--- config.mk ---
export PLATFORM = asap7
export DESIGN_NAME = pipe_control
export DESIGN_NICKNAME = d
export VERILOG_FILES = /design/src/rtl/pipe_pkg.sv /design/src/rtl/pipe_control_sat_counter.sv /design/src/rtl/pipe_control.sv
export SDC_FILE = /design/constraint.sdc
export NUM_CORES = 1
export LEC_CHECK = 0
export ABC_AREA = 1
export BUFFER_PORTS_ARGS = -buffer_cell BUFx2_ASAP7_75t_R
export CAP_MARGIN = 0
export CORE_UTILIZATION = 49
export CORNER = TC
export DETAILED_ROUTE_END_ITERATION = 16
export PLACE_DENSITY = 0.83
export SLEW_MARGIN = 30
export SYNTH_ARGS = -nofsm -noshare
export SYNTH_HDL_FRONTEND = slang
export SYNTH_SLANG_ARGS = --single-unit
--- constraint.sdc ---
# times in ps, capacitances in fF
create_clock -name clk_i -period 250 [get_ports clk_i]
set_input_delay 0 -clock clk_i [delete_from_list [all_inputs] [get_ports clk_i]]
set_output_delay 0 -clock clk_i [all_outputs]
set_load 5 [all_outputs]
--- src/rtl/pipe_pkg.sv ---
// Shared definitions for the pipeline hazard/stall controller.
package pipe_pkg;

  // Memory-handshake FSM state encoding.
  localparam logic [0:0] ST_RUN      = 1'b0;
  localparam logic [0:0] ST_MEM_WAIT = 1'b1;

  // Architectural zero register; writes to it never create a hazard.
  localparam logic [4:0] REG_ZERO = 5'd0;

  // Which pipeline event wins arbitration in a given cycle.
  typedef enum logic [1:0] {
    EV_NONE      = 2'd0,
    EV_FLUSH     = 2'd1,
    EV_LOAD_USE  = 2'd2,
    EV_MEM_STALL = 2'd3
  } pipe_event_t;

  // Bundle of the pipeline-control strobes driven by the controller.
  typedef struct packed {
    logic pc_write;
    logic ifid_write;
    logic ifid_flush;
    logic idex_noop;
    logic pipe_hold;
  } pipe_ctrl_t;

  // Pick the single winning event: memory stall beats load-use beats flush.
  function automatic pipe_event_t resolve_event(input logic mem_stall,
                                                input logic load_use,
                                                input logic branch);
    pipe_event_t ev;
    ev = EV_NONE;
    if (mem_stall) begin
      ev = EV_MEM_STALL;
    end else if (load_use) begin
      ev = EV_LOAD_USE;
    end else if (branch) begin
      ev = EV_FLUSH;
    end
    return ev;
  endfunction

  // Translate the winning event into the control strobes it implies.
  function automatic pipe_ctrl_t ctrl_for_event(input pipe_event_t ev);
    pipe_ctrl_t c;
    c.pc_write   = 1'b1;
    c.ifid_write = 1'b1;
    c.ifid_flush = 1'b0;
    c.idex_noop  = 1'b0;
    c.pipe_hold  = 1'b0;
    case (ev)
      EV_MEM_STALL: begin
        c.pc_write   = 1'b0;
        c.ifid_write = 1'b0;
        c.pipe_hold  = 1'b1;
      end
      EV_LOAD_USE: begin
        c.pc_write   = 1'b0;
        c.ifid_write = 1'b0;
        c.idex_noop  = 1'b1;
      end
      EV_FLUSH: begin
        c.ifid_flush = 1'b1;
      end
      default: begin
        c.pc_write   = 1'b1;
      end
    endcase
    return c;
  endfunction

endpackage

--- src/rtl/pipe_control_sat_counter.sv ---
// Saturating event counter with a synchronous clear that overrides increment.
module sat_counter
  import pipe_pkg::*;
#(
  parameter int CNT_W = 16
) (
  input  logic             clk,
  input  logic             rst,
  input  logic             inc,
  input  logic             clr,
  output logic [CNT_W-1:0] count
);

  localparam logic [CNT_W-1:0] CNT_ONE = {{(CNT_W-1){1'b0}}, 1'b1};
  localparam logic [CNT_W-1:0] CNT_MAX = {CNT_W{1'b1}};

  // Count one per qualifying cycle, sticking at all-ones; clear wins over inc.
  always_ff @(posedge clk) begin
    if (rst || clr) begin
      count <= '0;
    end else if (inc && (count != CNT_MAX)) begin
      count <= count + CNT_ONE;
    end
  end

endmodule

--- src/rtl/pipe_control.sv ---
// Pipeline hazard and memory-stall controller for a 5-stage in-order core.
module pipe_control
  import pipe_pkg::*;
#(
  parameter int CNT_W = 16
) (
  input  logic             clk_i,
  input  logic             rst_i,
  input  logic [4:0]       ID_Rs1_i,
  input  logic [4:0]       ID_Rs2_i,
  input  logic [4:0]       EX_Rd_i,
  input  logic             EX_MemRead_i,
  input  logic             Branch_i,
  input  logic             Mem_req_i,
  input  logic             Mem_ack_i,
  input  logic             Cnt_clr_i,
  output logic             PCWrite_o,
  output logic             IFID_Write_o,
  output logic             IFID_Flush_o,
  output logic             IDEX_NoOp_o,
  output logic             Pipe_Hold_o,
  output logic             Mem_busy_o,
  output logic [CNT_W-1:0] LU_cnt_o,
  output logic [CNT_W-1:0] MS_cnt_o,
  output logic [CNT_W-1:0] FL_cnt_o
);

  logic [0:0]  state;
  logic [0:0]  state_next;
  logic        load_use;
  logic        mem_stall;
  pipe_event_t win_event;
  pipe_ctrl_t  ctrl;

  // Detect hazards and arbitrate them; the ack cycle itself is not a stall,
  // so a same-cycle ack costs nothing and a late ack costs one cycle per wait.
  always_comb begin
    load_use  = EX_MemRead_i && (EX_Rd_i != REG_ZERO) &&
                ((EX_Rd_i == ID_Rs1_i) || (EX_Rd_i == ID_Rs2_i));
    mem_stall = 1'b0;
    if (state == ST_RUN) begin
      mem_stall = Mem_req_i && !Mem_ack_i;
    end else begin
      mem_stall = !Mem_ack_i;
    end
    win_event = resolve_event(mem_stall, load_use, Branch_i);
    ctrl      = ctrl_for_event(win_event);
  end

  assign PCWrite_o    = ctrl.pc_write;
  assign IFID_Write_o = ctrl.ifid_write;
  assign IFID_Flush_o = ctrl.ifid_flush;
  assign IDEX_NoOp_o  = ctrl.idex_noop;
  assign Pipe_Hold_o  = ctrl.pipe_hold;

  // Next-state logic: enter the wait state on an unacknowledged request and
  // leave it only on ack; an ack with no outstanding request is ignored.
  always_comb begin
    state_next = state;
    case (state)
      ST_RUN: begin
        if (Mem_req_i && !Mem_ack_i) begin
          state_next = ST_MEM_WAIT;
        end
      end
      ST_MEM_WAIT: begin
        if (Mem_ack_i) begin
          state_next = ST_RUN;
        end
      end
      default: begin
        state_next = ST_RUN;
      end
    endcase
  end

  // State register; reset drops any in-flight memory wait.
  always_ff @(posedge clk_i) begin
    if (rst_i) begin
      state <= ST_RUN;
    end else begin
      state <= state_next;
    end
  end

  assign Mem_busy_o = (state == ST_MEM_WAIT);

  // The memory side must keep requesting until it acknowledges.
  property p_req_held_in_wait;
    @(posedge clk_i) disable iff (rst_i)
      ((state == ST_MEM_WAIT) && !Mem_ack_i) |-> Mem_req_i;
  endproperty
  a_req_held_in_wait: assert property (p_req_held_in_wait);

  sat_counter #(.CNT_W(CNT_W)) u_lu_cnt (
    .clk   (clk_i),
    .rst   (rst_i),
    .inc   (win_event == EV_LOAD_USE),
    .clr   (Cnt_clr_i),
    .count (LU_cnt_o)
  );

  sat_counter #(.CNT_W(CNT_W)) u_ms_cnt (
    .clk   (clk_i),
    .rst   (rst_i),
    .inc   (win_event == EV_MEM_STALL),
    .clr   (Cnt_clr_i),
    .count (MS_cnt_o)
  );

  sat_counter #(.CNT_W(CNT_W)) u_fl_cnt (
    .clk   (clk_i),
    .rst   (rst_i),
    .inc   (win_event == EV_FLUSH),
    .clr   (Cnt_clr_i),
    .count (FL_cnt_o)
  );

endmodule

-- Word level (Yosys, flattened, before mapping)
Index checks and enable logic that the tools add are counted.
- add/subtract/negate cells: 3
- multiply operators: 0
- div/mod/pow operators: 0
- magnitude comparators: 0
- equality and inequality tests: 8
- shift operators: 0
- multiplexer cells: 11
- bitwise gates (word level): 1
- reduce and logical (&&, ||, !) cells: 11
- operators with widths (cell ; number):
    $add A16 B1 Y16 const B ; 3
    $ne A16 B16 Y1 const B ; 3
    $eq A5 B5 Y1 ; 2
    $mux W1 ; 8
    $logic_and A1 B1 Y1 ; 6
    $reduce_bool A5 Y1 ; 1
    $eq A2 B2 Y1 const B ; 2
    $mux W2 ; 2
    $eq A2 B1 Y1 const B ; 1
    $logic_or A1 B1 Y1 ; 2
    $pmux W1 S2 ; 1
    $reduce_or A2 Y1 ; 1
    $logic_not A1 Y1 ; 1
    $not A1 Y1 ; 1
- bits in registers: 49
- bits in latches: 0
- RAM bits: 0
- bits in read-only memories: 0
- input bits: 22
- memories: 0

-- Depth between registers and ports, before layout
Gate-level depths: netlist of the first run.
- depth in word-level cells: 8
- mapped depth: 9

-- By module
Synthesis of the first run repeated with hierarchy kept, for this count alone.
- cell total of the unflattened synthesis: 461
- area total of the unflattened synthesis: 51.744 um^2
- by module, submodules not included (module ; times used ; cells an instance ; area an instance (um^2) ; sequential area each (um^2)):
    sat_counter ; 3 ; 143 ; 15.921 ; 4.666
    pipe_control ; 1 ; 32 ; 3.980 ; 0.292

-- Worst setup path before layout of the first run
No wires, ideal clock.
- path kind: register to register
- start: register u_lu_cnt.count[4]
- end: register u_lu_cnt.count[5]
- library setup time: 21.5 ps
- data arrival time: 267.9 ps
- slack: -39.3 ps
- stages on the path, launching flop included: 9
- path buffers: 1
- cell sequence: DFFHQNx1 -> INVx2 -> AND3x1 -> NAND3x2 -> NOR3x2 -> NAND3x2 -> BUFx3 -> AO21x1 -> AOI21x1
- longest elaborated chain between the ends: 2
- RTL lines (what ; RTL line ; RTL):
    start: declaration ; pipe_control_sat_counter.sv:11 ; output logic [CNT_W-1:0] count
    start signal: assignment ; pipe_control_sat_counter.sv:22 ; count <= count + CNT_ONE;
    branches (longest 2 deep; another with $add A16 B1 Y16) ; -- ;
Several ways; the timed one is not identified.
A chain may end at the register's enable or synchronous reset.

-- Worst setup path after layout of the first run
- start: register u_lu_cnt.count[0]
- end: register u_lu_cnt.count[7]
The elaborated chain is that of the path after synthesis.

==> results.md, run 1 <==
- DRT iter0 DRCs: 48
- Setup tns final: -186.2 ps
- Most Frequent Cell on Critical Path: NAND3x2
- Hold Path Stages: 6
- Routed WL: around 1100 um
- Buffers on Ports: 75
- Crit path DAT: slightly above 300 ps
- Final hold vios: 0
- Post-Synthesis Cell Area: between 50 and 60 um^2
- WHS Endpoint: Mem_busy_o$_SDFF_PP0_
- Seq/Total Area, Yosys: 0.2635
- RSZ-0062 raised after global routing: true
- Max_slew headroom: 0.6494
- Later-pin clock latency in the skew report: 57 ps
- Drt drc: 0
- Util after Layout: 0.6815
- CP Launch Type: flop
- Site row count: 38
- CTS H-tree depth: 2
- Failing checks: negative setup slack
- Slowest stage delay, CP: between 60 and 70 ps
- Fraction of registers with async set/reset: 0
- Routed vias: 4004
- Reg2Reg Depth: 8
- P_leak: around 76 nW
- Core Area: ~110 um^2
- Final total power: about 0.42 mW
- Max Transition Viols Final: 0
- TritonCTS clock tree: built
- VDD IR max: roughly 4 mV
- Via/cell ratio: just over 6
- Status: finished with violations
- Syn. warnings: 1
- Chip height: between 10 and 15 um
- GRT Total Usage: 0.08662
- CP max FO: 8
- Final critical-path share of the clock period: 1.045
- FILL cells: 516
- CP cell instances: NOR2x1 -> AND2x4 -> NAND3x2 -> NOR3x2 -> NAND3x2 -> BUFx6f -> NAND3x1 -> AOI21x1
- Final WS setup: -11.19 ps
- WP buf/inv: 1
- Total die area: roughly 160 um^2
- CP Data Required Time: 296 ps
- Post-synthesis register bit count: 49
- Worst Min Path Start: rst_i
- Post-DRT Antenna Nets: 0
- GPL Wtd Cong: about 0.56
- Ratio of cells with drive above 1 in the final layout: 0.5026
- HP Class: primary input to flop
- Syn-to-layout area delta: 35.09%
- GRT overflow: 0
- Most frequent cell after synthesis: INVx1
- Crit path max-delay family: simple AND/OR/NAND/NOR gates
- Slew @ Worst Pin: around 110 ps
- Synth top cells by count: 52 x INVx1, 49 x DFFHQNx1, 43 x AOI21x1, 40 x NOR2x1, 39 x NAND3x1
- RR Startpoint: u_lu_cnt.count[0]$_SDFFE_PP0P_
- WL per Instance: 1.661 um
- Clock transition at path regs: between 40 and 50 ps
- CTS max path bufs: 2
- Synth Flop Type: DFFHQNx1
- Post-synthesis average cell area: between 0.1 and 0.15 um^2
- Largest net degree at the start of global routing: 19
- First-pass GRT wire length: 1773 um
- Synth area leaders: DFFHQNx1 26%, NAND3x1 12%, XOR2x2 11%, AOI21x1 9.2%, OAI21x1 7.1%
- Slowest stage cell on the critical path: DFFHQNx1
- Post-layout min period: between 200 and 300 ps
- CTS Buf Count: 5
- I/O pin total: 76
- Post-Synthesis Cells: ~420
- Power per cell area: between 5000 and 6000 nW/um^2
- Area leader, netlist: DFFHQNx1
- Die width: between 10 and 15 um
- Top-area cell type share of the netlist area: 0.2635
- Drt pass-1 iters: 3
- Ant. Diodes: 0
- CTS Sinks: 49
- Worst Setup End Kind: flop
- CTS Root Cell: BUFx2
- Clk_skew: between 5 and 6 ps
- Worst reg2reg setup slack: -11 ps
- Final setup viols: 37
- Number of global-route vias before repair: roughly 4000
- Number of max-cap violations: 0
- Cell variety after synth: 26
- Max Freq: about 3800 MHz
- Syn nets: about 440
- R2r endpoint: u_lu_cnt.count[7]$_SDFFE_PP0P_
- CP Class: flop to flop
- Initial Util: 0.5045
- Nets: around 600
- Post-DP HPWL: roughly 840 um
==> logic make-up after synthesis <==
group | synth area share
simple gates | 0.3356
flops | 0.2635
buf+inv | 0.09223
compound gates | 0.1933
xor+xnor | 0.1154
==> state kept, by name, summed over array words and instances, names as in the netlist <==
| signal | count |
|---|---|
| Mem_busy_o | 1 |
| u_fl_cnt.count | 16 |
| u_lu_cnt.count | 16 |
| u_ms_cnt.count | 16 |
==> cell type report <==
| type | instances | area [um^2] | area share |
|---|---|---|---|
| Multi-Input combinational cell | 288 | 37.67 | 0.5143 |
| Clock buffer | 8 | 0.5832 | 0.007962 |
| Sequential cell | 49 | 14.29 | 0.1951 |
| Inverter | 67 | 3.237 | 0.04419 |
| Timing Repair Buffer | 169 | 15.25 | 0.2082 |
| Tap cell | 76 | 2.216 | 0.03025 |
==> report_power, final <==
| group | switching, mW | total (mW) | internal, mW |
|---|---|---|---|
| clock | 0.0718 | 0.104 | 0.0321 |
| sequential | 0.000980 | 0.232 | 0.231 |
| combinational | 0.0471 | 0.0839 | 0.0368 |
| total | 0.120 | 0.420 | 0.300 |
==> worst max path at each step <==
stage	start	endpoint	slack [ps]	cells past startpoint
after detailed placement	u_ms_cnt.count[1]$_SDFFE_PP0P_	u_ms_cnt.count[11]$_SDFFE_PP0P_	-4	8
after global placement	u_ms_cnt.count[6]$_SDFFE_PP0P_	u_ms_cnt.count[0]$_SDFFE_PP0P_	-0.6	7
after CTS	u_lu_cnt.count[0]$_SDFFE_PP0P_	u_lu_cnt.count[12]$_SDFFE_PP0P_	-7	8
final	u_lu_cnt.count[0]$_SDFFE_PP0P_	u_lu_cnt.count[7]$_SDFFE_PP0P_	-11	8
after floorplan	u_lu_cnt.count[4]$_SDFFE_PP0P_	u_lu_cnt.count[5]$_SDFFE_PP0P_	-30	8
after global routing	u_lu_cnt.count[0]$_SDFFE_PP0P_	u_lu_cnt.count[7]$_SDFFE_PP0P_	-22	8
==> placed cells by master, fill, tap and decap left out, types with 12 or more instances in the layout <==
master     n
OAI21x1   33
NAND3x1   25
XOR2x2    37
AND2x2    12
NAND2x1   27
INVx1     49
DFFHQNx1  49
BUFx6f    16
INVx2     16
NOR2x1    38
AOI21x1   43
BUFx3     70
AO21x1    15
BUFx2     86
NAND3x2   17
==> metal layers <==
layer	track usage	vias up	routed length, um
M1	-	1633	-
M2	0.1762	2165	371
M3	0.1911	162	601
M4	0.02630	44	82
M5	0.02558	0	36
M6	0	0	0
M7	0	-	0
==> worst reg2reg max path, stage delays in order, from the launching register on <==
cell      delay [ps]
DFFHQNx1          66
NOR2x1            21
AND2x4            26
NAND3x2           24
NOR3x2            24
NAND3x2           29
BUFx6f            32
NAND3x1           16
AOI21x1           13
==> timing repair <==
action / 4_1_cts / 5_1_grt
endpoints found under the hold margin: 11 / 0
endpoints found under the setup margin: 34 / 49
setup buffers: 9 / 15
cloned: 1 / 0
pin swaps: 16 / 23
gates resized for setup: 27 / 20
hold buffers: 6 / 0
==> metrics by stage <==
| stage | hold WS [ps] | instance area (um^2) | setup WS (ps) | instances |
|---|---|---|---|---|
| after CTS | 9.871 | 70.57 | -7.403 | 642 |
| after floorplan | -2.590 | 55.02 | -30.41 | 419 |
| final | 12.57 | 73.25 | -11.19 | 657 |
| after detailed placement | 17.53 | 66.79 | -4.374 | 619 |
| after global placement | 17.32 | 66.79 | -0.6190 | 619 |
| after global routing | 11.99 | 73.25 | -21.74 | 657 |
Power figures use the tool's default switching activity.
==> run 2, diff against run 1 <==
PLACE_DENSITY = unset   (was 0.83)
PLACE_DENSITY_LB_ADDON = 0.05   (was unset)
==> run 2 against run 1 <==
  * The flow still finishes with violations (negative setup slack)
  * Final cell count rose by 0.91%
  * Total power rose by 5.7%
  * Clock skew rose by 1.3 ps
  * Sequential share of layout area fell by 0.19 points
  * Sequential cell count did not move
  * Worst hold slack got worse by 1.4 ps
  * Global-route usage fell by 0.095 points
  * Critical endpoint is now u_ms_cnt.count[0]$_SDFFE_PP0P_
==> results.md, run 2 (synthesis results as in run 1) <==
- Status: finished with violations
- Failing checks: negative setup slack
- CP cell instances: OR4x1 -> NOR3x2 -> NAND3x2 -> OAI21x1 -> BUFx6f -> XOR2x2 -> NOR2x1
- Internal: 0.3185 mW (+6.1%)
- Total die area: 156.7 um^2 (unchanged)
- Placed Cells: 623 (+0.65%)
- WL M4: 91 um (+11%)
- Site row count: 38 (unchanged)
- Crit path max-delay family: simple AND/OR/NAND/NOR gates
- VDD IR max: 3.386 mV (-14%)
- Final total power: 0.4440 mW (+5.7%)
- Layout Cells excl Fill: 663 (+0.91%)
- Ratio of cells with drive above 1 in the final layout: 0.5060 (+0.003381)
- Number of global-route vias before repair: 4008 (+1.4%)
- CTS Sinks: 49 (unchanged)
- Max_slew headroom: 0.7613 (+0.1119)
- P_leak: 77.87 nW (+2.6%)
- Core Area: 107.5 um^2 (unchanged)
- Sequential share of power: 0.523 (-0.030)
- Initial Util: 0.5045 (unchanged)
- Slowest stage delay, CP: 62 ps (-4 ps)
- Hold Slack: 11.20 ps (-1.366 ps)
- RSZ-0062 raised after global routing: true
- Max Transition Viols Final: 0 (unchanged)
- Drt drc: 0 (unchanged)
- Routed vias: 3961 (-1.1%)
- Net Sw Power: 0.1254 mW (+4.6%)
- Clk_skew: 6.811 ps (+1.329 ps)
- CTS H-tree depth: 2 (unchanged)
- Largest net degree at the start of global routing: 17 (-2)
- WP buf/inv: 1 (unchanged)
- GRT Total Usage: 0.08567 (-0.0009491)
- Max Freq: 3828 MHz (about the same)
- FILL cells: 562 (+8.9%)
- TritonCTS clock tree: built
- CP Class: flop to flop
- Post-layout min period: 261.2 ps (+0.05500 ps)
- Buffers on Ports: 75 (unchanged)
- Drt pass-1 iters: 3 (unchanged)
- CP max FO: 7 (-1)
- Crit path DAT: 310 ps (+3 ps)
- GRT overflow: 0 (unchanged)
- Final setup viols: 31 (-16%)
- Clock share of power: 0.291 (+0.044)
- Comb pwr share: 0.186 (-0.014)
- First-pass GRT wire length: 1749 um (-1.4%)
- Setup tns final: -157.9 ps (+28.23 ps)
- DRT iter0 DRCs: 60 (+25%)
- CTS Buf Count: 5 (unchanged)
- Post-DP HPWL: 803.1 um (-4.1%)
- CTS max path bufs: 2 (unchanged)
- Slew @ Worst Pin: 76.40 ps (-35.80 ps)
- M3 wire len: 502 um (-16%)
- Number of max-cap violations: 0 (unchanged)
- Final hold vios: 0 (unchanged)
- Die width: 12.52 um (unchanged)
- CP Data Required Time: 299 ps (+2 ps)
- GPL Wtd Cong: 0.5316 (-5.9%)
- DRT M2 WL: 414 um (+12%)
- Clock transition at path regs: 47 ps (+5 ps)
- Final critical-path share of the clock period: 1.045 (about the same)
- Sw frac: 0.2824 (-0.002914)
- Later-pin clock latency in the skew report: 59 ps (+2 ps)
- Final WS setup: -11.25 ps (-0.05500 ps)
- Ant. Diodes: 0 (unchanged)
- Power per cell area: 6003 nW/um^2 (+4.7%)
- HP Class: primary input to flop
- CTS Root Cell: BUFx2
- Regs by FF count: u_fl_cnt.count (16), u_lu_cnt.count (16), u_ms_cnt.count (16)
- Routed WL: 1042 um (-4.5%)
- Most frequent cells in the layout: 82 x BUFx2, 78 x BUFx3, 50 x INVx1
- Syn-to-layout area delta: 36.41%
- CP Launch Type: flop
- Worst Setup End Kind: flop
- Commonest non-fill, non-tap cell in the layout: BUFx2
- Post-DRT Antenna Nets: 0 (unchanged)
- I/O pin total: 76 (unchanged)
- Slowest stage cell on the critical path: DFFHQNx1
- WL per Instance: 1.572 um (-5.4%)
- Chip height: 12.52 um (unchanged)
- Via/cell ratio: 5.974 (-2.0%)
- Nets: 608 (+1.0%)
- Worst reg2reg setup slack: -11 ps (about the same)
==> run 2: changes by cell type in the layout (fill, tap and decap cells not counted) <==
| cell | previous run | this run |
|---|---|---|
| NAND2x1 | 27 | 26 |
| NAND2x2 | 10 | 11 |
| BUFx2 | 86 | 82 |
| AND3x4 | 1 | 0 |
| AND2x4 | 3 | 5 |
| AND3x1 | 6 | 7 |
| BUFx3 | 70 | 78 |
| BUFx6f | 16 | 17 |
| INVx1 | 49 | 50 |
| BUFx4f | 1 | 2 |
| INVx2 | 16 | 15 |
| AND2x2 | 12 | 10 |
==> run 2: layer usage <==
metal,share of wire,track usage
M2,0.40,0.1925
M3,0.48,0.1699
M4,0.087,0.03490
M5,0.032,0.02127
M6,0,0
M7,0,0
==> run 2: power by group through the flow <==
| stage | Sequential [mW] | Combinational, mW | Clock [mW] |
|---|---|---|---|
| 2_1_floorplan | 0.243 | 0.0540 | 0 |
| 3_3_place_gp | 0.243 | 0.0710 | 0 |
| 3_5_place_dp | 0.243 | 0.0716 | 0 |
| 4_1_cts | 0.232 | 0.0779 | 0.131 |
| 5_1_grt | 0.232 | 0.0859 | 0.138 |
| 6_report | 0.232 | 0.0826 | 0.129 |
==> run 2: per-stage QoR <==
| stage | utilization | instance area, um^2 | setup WS, ps |
|---|---|---|---|
| after floorplan | - | 55.02 | -30.41 |
| after global placement | 0.6252 | 67.20 | -9.212 |
| after detailed placement | 0.6252 | 67.20 | -13.20 |
| after CTS | 0.6559 | 70.49 | -10.43 |
| after global routing | 0.6881 | 73.96 | -24.14 |
| final | 0.6881 | 73.96 | -11.25 |
==> run 2: what timing repair did <==
| item | in CTS | in global routing |
|---|---|---|
| hold buffers | 7 | 0 |
| gates resized for setup | 17 | 32 |
| gates cloned | 2 | 0 |
| setup buffers | 11 | 13 |
| endpoints found under the setup margin | 29 | 49 |
| hold endpoints to repair | 23 | 0 |
| pin swaps | 17 | 27 |
==> run 2: cell type report <==
type,instances,area (um^2),share of cell area
Tap cell,76,2.216,0.02996
Inverter,67,3.222,0.04356
Clock buffer,8,0.8019,0.01084
Sequential cell,49,14.29,0.1932
Multi-Input combinational cell,288,37.73,0.5102
Timing Repair Buffer,175,15.70,0.2123
==> run 2: worst paths after layout <==
| path | from | endpoint | depth (start not counted) |
|---|---|---|---|
| worst min-delay path | rst_i | Mem_busy_o$_SDFF_PP0_ | 6 |
| worst max register to register | u_ms_cnt.count[6]$_SDFFE_PP0P_ | u_ms_cnt.count[0]$_SDFFE_PP0P_ | 7 |
| worst max-delay path | u_ms_cnt.count[6]$_SDFFE_PP0P_ | u_ms_cnt.count[0]$_SDFFE_PP0P_ | 7 |
| worst min register to register | u_fl_cnt.count[12]$_SDFFE_PP0P_ | u_fl_cnt.count[12]$_SDFFE_PP0P_ | 1 |
==> run 2: tightest hold or removal path, cell delays in order <==
cell    delay, ps
BUFx2          13
BUFx2          16
BUFx2          18
BUFx2          19
NOR2x1          9
BUFx2          17
